File: src/rtl/bin_to_bcd_seq.sv
`timescale 1ns/1ps
`default_nettype none
// ============================================================================
//  Module   : bin_to_bcd_seq
//  Purpose  : Sequential double-dabble binary-to-BCD converter. Converts a
//             BIN_W-bit binary value into DIGITS packed BCD digits, one
//             add-3/shift step per clock. Values above 10^DIGITS-1 saturate
//             to all nines and raise ovf.
//  Revision : 1.0 - initial release
// ----------------------------------------------------------------------------
//  Parameters
//    BIN_W   : binary input width (4..14)
//    DIGITS  : number of BCD output digits (1..4)
//  Ports
//    clk    in   1          system clock, rising edge
//    reset  in   1          asynchronous reset, active low
//    start  in   1          conversion request, sampled only in IDLE
//    bin    in   BIN_W      binary value, captured with an accepted start
//    busy   out  1          high in SHIFT and DONE
//    done   out  1          one-cycle pulse; bcd/ovf updated in this cycle
//    bcd    out  4*DIGITS   packed BCD result, digit 0 in [3:0], held
//    ovf    out  1          last converted value exceeded 10^DIGITS-1, held
// ============================================================================
module bin_to_bcd_seq #(
    parameter int BIN_W  = 14,
    parameter int DIGITS = 4
) (
    input  logic                  clk,
    input  logic                  reset,
    input  logic                  start,
    input  logic [BIN_W-1:0]      bin,
    output logic                  busy,
    output logic                  done,
    output logic [4*DIGITS-1:0]   bcd,
    output logic                  ovf
);

    // ------------------------------------------------------------------------
    // Derived constants
    // ------------------------------------------------------------------------
    function automatic int pow10(input int n);
        int r;
        r = 1;
        for (int i = 0; i < n; i++) begin
            r = r * 10;
        end
        return r;
    endfunction

    localparam int BCD_W   = 4 * DIGITS;
    localparam int SCR_W   = BCD_W + BIN_W;
    localparam int CNT_W   = $clog2(BIN_W + 1);
    localparam int MAX_VAL = pow10(DIGITS) - 1;

    localparam logic [31:0]      MAX_VAL_U = 32'(MAX_VAL);
    localparam logic [BCD_W-1:0] ALL_NINES = {DIGITS{4'h9}};
    localparam logic [CNT_W-1:0] LAST_CNT  = CNT_W'(BIN_W);

    // ------------------------------------------------------------------------
    // State encoding
    // ------------------------------------------------------------------------
    typedef enum logic [1:0] {
        ST_IDLE  = 2'd0,
        ST_SHIFT = 2'd1,
        ST_DONE  = 2'd2
    } state_t;

    state_t              state_q,    state_d;
    logic [SCR_W-1:0]    scratch_q,  scratch_d;
    logic [CNT_W-1:0]    count_q,    count_d;
    logic                ovf_pend_q, ovf_pend_d;
    logic [BCD_W-1:0]    bcd_q,      bcd_d;
    logic                ovf_q,      ovf_d;
    logic                busy_q,     busy_d;
    logic                done_q,     done_d;

    // ------------------------------------------------------------------------
    // Combinational datapath: add-3 correction on every BCD nibble of the
    // scratch register, followed by a one-bit left shift. The binary field
    // below the BCD digits passes through the correction unchanged. Each
    // nibble is corrected independently; 5..9 + 3 stays within 4 bits so no
    // carry is ever needed between nibbles.
    // ------------------------------------------------------------------------
    logic [SCR_W-1:0] w_adj;
    logic [SCR_W-1:0] w_shifted;
    logic             w_bin_over;

    assign w_adj[BIN_W-1:0] = scratch_q[BIN_W-1:0];

    for (genvar gi = 0; gi < DIGITS; gi++) begin : g_adj
        logic [3:0] w_nib;
        assign w_nib = scratch_q[BIN_W + 4*gi +: 4];
        assign w_adj[BIN_W + 4*gi +: 4] = (w_nib >= 4'd5) ? (w_nib + 4'd3) : w_nib;
    end

    // The bit shifted out of the top is always zero for in-range inputs and
    // irrelevant for out-of-range ones (the result is replaced by all nines).
    assign w_shifted = w_adj << 1;

    // Range check done once at accept time; the result is applied at DONE.
    assign w_bin_over = ({{(32-BIN_W){1'b0}}, bin} > MAX_VAL_U);

    // ------------------------------------------------------------------------
    // State and output registers
    // ------------------------------------------------------------------------
    always_ff @(posedge clk or negedge reset) begin
        if (!reset) begin
            state_q    <= ST_IDLE;
            scratch_q  <= '0;
            count_q    <= '0;
            ovf_pend_q <= 1'b0;
            bcd_q      <= '0;
            ovf_q      <= 1'b0;
            busy_q     <= 1'b0;
            done_q     <= 1'b0;
        end else begin
            state_q    <= state_d;
            scratch_q  <= scratch_d;
            count_q    <= count_d;
            ovf_pend_q <= ovf_pend_d;
            bcd_q      <= bcd_d;
            ovf_q      <= ovf_d;
            busy_q     <= busy_d;
            done_q     <= done_d;
        end
    end

    // ------------------------------------------------------------------------
    // Next-state and next-output logic
    //
    // SHIFT runs BIN_W add-3/shift steps (count 0..BIN_W-1) and then spends
    // one more cycle with count == BIN_W publishing the finished field into
    // bcd_q, which is when DONE is entered. Publishing only on that edge
    // keeps every intermediate scratch value off the bcd output. Because
    // start is not sampled in DONE, a continuously held start is accepted
    // on the edge that ends the single IDLE cycle following DONE.
    // ------------------------------------------------------------------------
    always_comb begin
        state_d    = state_q;
        scratch_d  = scratch_q;
        count_d    = count_q;
        ovf_pend_d = ovf_pend_q;
        bcd_d      = bcd_q;
        ovf_d      = ovf_q;

        case (state_q)
            ST_IDLE: begin
                if (start) begin
                    scratch_d  = {{BCD_W{1'b0}}, bin};
                    count_d    = '0;
                    ovf_pend_d = w_bin_over;
                    state_d    = ST_SHIFT;
                end
            end

            ST_SHIFT: begin
                if (count_q == LAST_CNT) begin
                    bcd_d   = ovf_pend_q ? ALL_NINES : scratch_q[SCR_W-1 -: BCD_W];
                    ovf_d   = ovf_pend_q;
                    state_d = ST_DONE;
                end else begin
                    scratch_d = w_shifted;
                    count_d   = count_q + CNT_W'(1);
                end
            end

            ST_DONE: begin
                state_d = ST_IDLE;
            end

            default: begin
                state_d = ST_IDLE;
            end
        endcase

        // Flags are derived from the next state so they are registered and
        // line up exactly with the state they describe.
        busy_d = (state_d != ST_IDLE);
        done_d = (state_d == ST_DONE);
    end

    // ------------------------------------------------------------------------
    // Outputs
    // ------------------------------------------------------------------------
    assign busy = busy_q;
    assign done = done_q;
    assign bcd  = bcd_q;
    assign ovf  = ovf_q;

endmodule
`default_nettype wire

File: config.mk
export PLATFORM = asap7
export DESIGN_NAME = bin_to_bcd_seq
export DESIGN_NICKNAME = d
export VERILOG_FILES = /design/src/rtl/bin_to_bcd_seq.sv
export SDC_FILE = /design/constraint.sdc
export NUM_CORES = 1
export LEC_CHECK = 0
export BUFFER_PORTS_ARGS = -buffer_cell BUFx2_ASAP7_75t_R
export CAP_MARGIN = 5
export CORE_MARGIN = 3
export CORE_UTILIZATION = 60
export CORNER = TC
export CTS_CLUSTER_SIZE = 20
export DETAILED_ROUTE_END_ITERATION = 10
export PLACE_DENSITY = 0.83
export SLEW_MARGIN = 20
export SYNTH_ARGS = -nofsm -noshare
export SYNTH_HDL_FRONTEND = slang
export SYNTH_SLANG_ARGS = --single-unit
File: constraint.sdc
# times in ps, capacitances in fF
create_clock -name clk -period 460 [get_ports clk]
set_input_delay 0 -clock clk [delete_from_list [all_inputs] [get_ports clk]]
set_output_delay 0 -clock clk [all_outputs]
set_load 2 [all_outputs]
Word level (Yosys, flattened, before mapping)
Index checks and enable logic that the tools add are counted.

operators by class
  equality and inequality tests = 5
  mux-type cells = 14
  reductions and logical operators = 6
  $add $sub $neg = 5
  magnitude comparators = 5

operators by type and width
  kind                                                   count
  two-way mux 30 bit                                     2
  one-hot mux 30 bit (2 select lines)                    1
  two-way mux 4 bit                                      5
  >= comparator 4 x 3 -> 1 bit, second input constant    4
  two-way mux 16 bit                                     1
  greater-than comparator 14 bit, second input constant  1
  adder 4 x 2 -> 4 bit, second input constant            3
  one-hot mux 4 bit (2 select lines)                     1
  adder 4 x 1 -> 4 bit, second input constant            1
  == test 4 bit, second input constant                   1
  two-way mux 2 bit                                      2
  inequality test 2 bit, second input constant           2
  one-hot mux 2 bit (2 select lines)                     1
  AND reduction 2 bit                                    2
  nonzero test 2 bit                                     2
  adder 3 x 2 -> 3 bit, second input constant            1
  two-way mux 3 bit                                      1
  AND reduction 3 bit                                    1
  == test 2 x 1 -> 1 bit, second input constant          1
  == test 2 bit, second input constant                   1
  zero test 2 bit                                        1

storage, ports and cells
  input bits = 17
  bits in registers = 56
  output and inout port bits = 19
  word-level logic and storage cells = 43

Depth between registers and ports, before layout
  depth in word-level cells = 4
  gate-level depth with buffers = 7
  mapped depth without buffers = 5

Worst setup path after synthesis
No wires, ideal clock.

  kind = register -> register
  from = register count_q[1]
  to = register bcd_q[2] (netlist: bcd[2])
  data arrival time = 234.5 ps
  library setup time = 26.9 ps
  slack = 198.6 ps
  cell stages (with the launch flop) = 7
  clock period less this slack = 261.4 ps
  path buffers = 2
  data required time = 433.1 ps
  cell sequence = DFFASRHQNx1 -> OR2x2 -> OR5x1 -> BUFx6f -> BUFx12f -> OR3x1 -> OAI21x1

between the ends
  longest elaborated chain between the ends = 2

ends and longest elaborated chain
  item                           line  text
  start: declaration             70    logic [CNT_W-1:0] count_q, count_d;
  start signal: assignment       119   count_q <= count_d;
  == test 4 bit                  157   if (count_q == LAST_CNT) begin
  AND reduction 2 bit (no line)  n/a
  end signal: assignment         112   bcd_q <= '0;
  end signal: assignment         121   bcd_q <= bcd_d;
  end: declaration               72    logic [BCD_W-1:0] bcd_q, bcd_d;

No other way between the ends.
A chain may end at the register's enable or synchronous reset.

Worst setup path in the final report
  from = register state_q[0]
  to = register scratch_q[28]

between the ends
  longest elaborated chain between the ends = 3
  elaborated cells between the ends (all ways) = 7
  those cells by class = eq/ne (3); mux (1); reduce/logical (3)

ends and longest elaborated chain
  item                                                                          line  text
  start: declaration                                                            68    state_t state_q, state_d;
  start signal: assignment                                                      117   state_q <= state_d;
  == test 2 x 1 -> 1 bit / zero test 2 bit (equally long branches)              146   case (state_q)
  inequality test 2 bit (no line) / nonzero test 2 bit (equally long branches)  n/a
  AND reduction 3 bit (no line)                                                 n/a
  end signal: assignment                                                        118   scratch_q <= scratch_d;
  end: declaration                                                              69    logic [SCR_W-1:0] scratch_q, scratch_d;

Several ways; a longest one is shown, not always the timed one.

==> flow_metrics.tcl <==
set metrics [dict create \
    drc_errors 0 \
    detail_route.vias_per_cell 6.66 \
    cts_num_sinks 55 \
    gp_routability_congestion 0.570 \
    multiInputGateArea_um2 16.9 \
    synth_comb_area_leader "compound AO/OA/AOI/OAI gates" \
    synthesis.area_um2 42.1 \
    r2r_setup_slack_ps 132 \
    drive_gt1_share_pct 33.7 \
    clkTransAtPathRegs_ps 47 \
    synthToLayoutAreaGrowth_pct 21.6 \
    n_fill_cell 352 \
    num_antenna_cells 0 \
    maxCapViolCount 0 \
    worst_ep_arrival_time_ps 367 \
    worst_hold_slack_ps 8.65 \
    ys_warn_count 1 \
    fmax_ghz 3.05 \
    grt_setup_unrepaired "false" \
    design.portCount 36 \
    cts_setup_buffers 0 \
    cp-start-kind "flop" \
    crit_type "flop to flop" \
    worstHoldPathType "primary input to flop" \
    final_net_count 435 \
    drt-initial-drc-count 69 \
    ir_worst_vdd_mv 3.90 \
    tritoncts "built" \
    grt.overflow.total 0 \
    synth-xor-area-share_pct 1.52 \
    synthAdderAreaFrac_pct 0 \
    worstSetupEndpoint "scratch_q[28]" \
    tns_setup_ps 0 \
    worstRegToRegCells 5 \
    fin_cells 479 \
    dpl-instance-area_um2 47.1 \
    cellPowerDensity_mw_per_mm2 15100 \
    wl_per_cell_um 1.85 \
    cts.root.buffer_cell "BUFx2_ASAP7_75t_R" \
    ctsHoldBuffers 33 \
    die_x_um 14.4 \
    outcome "complete, no violations" \
    timing.critical_path.fanout_max 27 \
    compound_gate_fraction_of_synth_area_pct 26.2 \
    period_share_pct 71.3 \
    worst_clock_skew_ps 7.38 \
    layout.area.seq_um2 20.8 \
    postSynthCellCount 298 \
    layout.cells.most_common "BUFx2_ASAP7_75t_R" \
    layout.cells.most_common_list "79 x BUFx2_ASAP7_75t_R, 55 x DFFASRHQNx1_ASAP7_75t_R, 55 x TIEHIx1_ASAP7_75t_R" \
    post-place-cells 431 \
    tightest_slew_ps 147 \
    crit_required_ps 499 \
    tritoncts.num_buffers 5 \
    syn_avg_cell_area_um2 0.141 \
    report.final.hold_viol_count 0 \
    final_period_minus_worst_setup_slack_ps 328 \
    die_height_um 14.4 \
    drt_first_pass_iters 4 \
    io_buffer_count 35 \
    post-dp-hpwl_um 623 \
    drtAntennaViolNets 0 \
    post_synth_and_or_nand_nor_area_fraction_pct 12.4 \
    floorplan.core_area_um2 67.4 \
    maximum_number_of_pins_on_one_net_before_global_route_repair 56 \
    report.final.slew_viol_count 0 \
    floorplan.rows 30 \
    post_synthesis_register_bit_count 55 \
    grt_pass1_vias 2670 \
    cts_resized 0 \
    vias 3189 \
    finalSetupViolations 0 \
    utilization_pct 76.0 \
    setup.worst_path.end_class "flop" \
    first_pass_grt_wire_length_mm 1.38 \
    wl_um 884 \
    grt_util_all_layers_pct 4.95 \
    max_slew_margin_pct 53.9 \
    p_leak_nw 33.7 \
    clockBufferDepth 2 \
    initial_core_util_pct 62.5 \
    clock_tree.htree_level_count 2 \
    finalInstanceArea_um2 51.2 \
    synth.yosys.seq_area_share_pct 49.5 \
    synth.distinct_cells 32 \
    die_area_um2 207 \
    reg2reg_to "scratch_q[28]" \
    timing.critical_path.from "state_q[0]" \
    worst_r2r_startpoint "state_q[0]" \
    worst_skew_pair_latency_ps 59 \
]
-- kinds of logic after synthesis --
logic type,after synthesis
AO/OA/AOI/OAI,106
XOR/XNOR,4
buffers and inverters,74
flip-flops,55
other,1
AND/OR/NAND/NOR,58
-- cells in the mapped netlist --
library cell | number | area, µm²
DFFASRHQNx1_ASAP7_75t_R | 55 | 20.8
INVx1_ASAP7_75t_R | 54 | 2.36
AO21x1_ASAP7_75t_R | 43 | 3.76
OA21x2_ASAP7_75t_R | 27 | 2.76
AND3x1_ASAP7_75t_R | 19 | 1.66
OR3x1_ASAP7_75t_R | 14 | 1.22
BUFx2_ASAP7_75t_R | 11 | 0.802
OA211x2_ASAP7_75t_R | 9 | 1.05
NAND2x1_ASAP7_75t_R | 8 | 0.700
AO32x1_ASAP7_75t_R | 6 | 0.700
NOR2x1_ASAP7_75t_R | 6 | 0.525
AOI21x1_ASAP7_75t_R | 5 | 0.583
AND2x2_ASAP7_75t_R | 4 | 0.350
BUFx6f_ASAP7_75t_R | 4 | 0.583
OA22x2_ASAP7_75t_R | 4 | 0.583
OAI21x1_ASAP7_75t_R | 4 | 0.467
OAI22x1_ASAP7_75t_R | 4 | 0.583
XNOR2x2_ASAP7_75t_R | 4 | 0.642
AND4x1_ASAP7_75t_R | 2 | 0.204
AO32x2_ASAP7_75t_R | 2 | 0.262
INVx2_ASAP7_75t_R | 2 | 0.117
AO22x1_ASAP7_75t_R | 1 | 0.131
AO22x2_ASAP7_75t_R | 1 | 0.146
BUFx12f_ASAP7_75t_R | 1 | 0.262
BUFx3_ASAP7_75t_R | 1 | 0.0875
INVx4_ASAP7_75t_R | 1 | 0.0875
NAND2x2_ASAP7_75t_R | 1 | 0.146
OR2x2_ASAP7_75t_R | 1 | 0.0875
OR4x1_ASAP7_75t_R | 1 | 0.102
OR4x2_ASAP7_75t_R | 1 | 0.117
OR5x1_ASAP7_75t_R | 1 | 0.117
TIEHIx1_ASAP7_75t_R | 1 | 0.0437
-- power breakdown --
part | switching [mW] | internal [mW]
combinational | 0.197 | 0.216
sequential | 0.0546 | 0.234
clock | 0.0420 | 0.0278
-- how the worst min path moves through the flow --
stage          startpoint            to  slack [ps]  depth (start not counted)
5_1_grt            bin[2]  scratch_q[2]           4                          5
3_5_place_dp       bin[0]  scratch_q[0]          24                          2
2_1_floorplan       reset        bcd[0]         -21                          0
4_1_cts            bin[0]  scratch_q[0]         0.4                          5
3_3_place_gp       bin[0]  scratch_q[0]          24                          2
6_report           bin[3]  scratch_q[3]           9                          5
-- sequential cells by signal, summed over array words and instances, names as in the netlist --
register,flops
bcd,16
scratch_q,30
done,1
busy,1
state_q,1
ovf,1
ovf_pend_q,1
count_q,4
-- critical path, cell delays in order, from the launching register on --
cell	delay, ps
DFFASRHQNx1_ASAP7_75t_R	75
INVx1_ASAP7_75t_R	52
OA21x2_ASAP7_75t_R	59
NAND2x2_ASAP7_75t_R	63
INVx2_ASAP7_75t_R	36
OAI22x1_ASAP7_75t_R	20
-- metrics by stage --
step / power (mW) / worst slack [ps]
5_1_grt: 0.800 / 122
4_1_cts: 0.770 / 136
3_3_place_gp: 0.690 / 148
3_5_place_dp: 0.698 / 143
2_1_floorplan: 0.646 / 199
6_report: 0.772 / 132
-- layer usage --
layer	global-route usage, %	wire [µm]	vias up
M7	0	0	-
M2	12.1	333	1732
M4	1.34	106	26
M1	-	-	1188
M6	0	0	0
M5	1.70	38	0
M3	8.95	406	243
-- final cells by class --
cell class | count | share of cell area (%)
tap | 60 | 3.42
sequential | 55 | 40.7
clock buffer | 8 | 1.54
multi-input combinational | 168 | 33.0
tie | 55 | 4.70
inverter | 57 | 5.01
timing repair buffer | 76 | 11.6
Note: power is estimated with default switching activity, not from simulation.
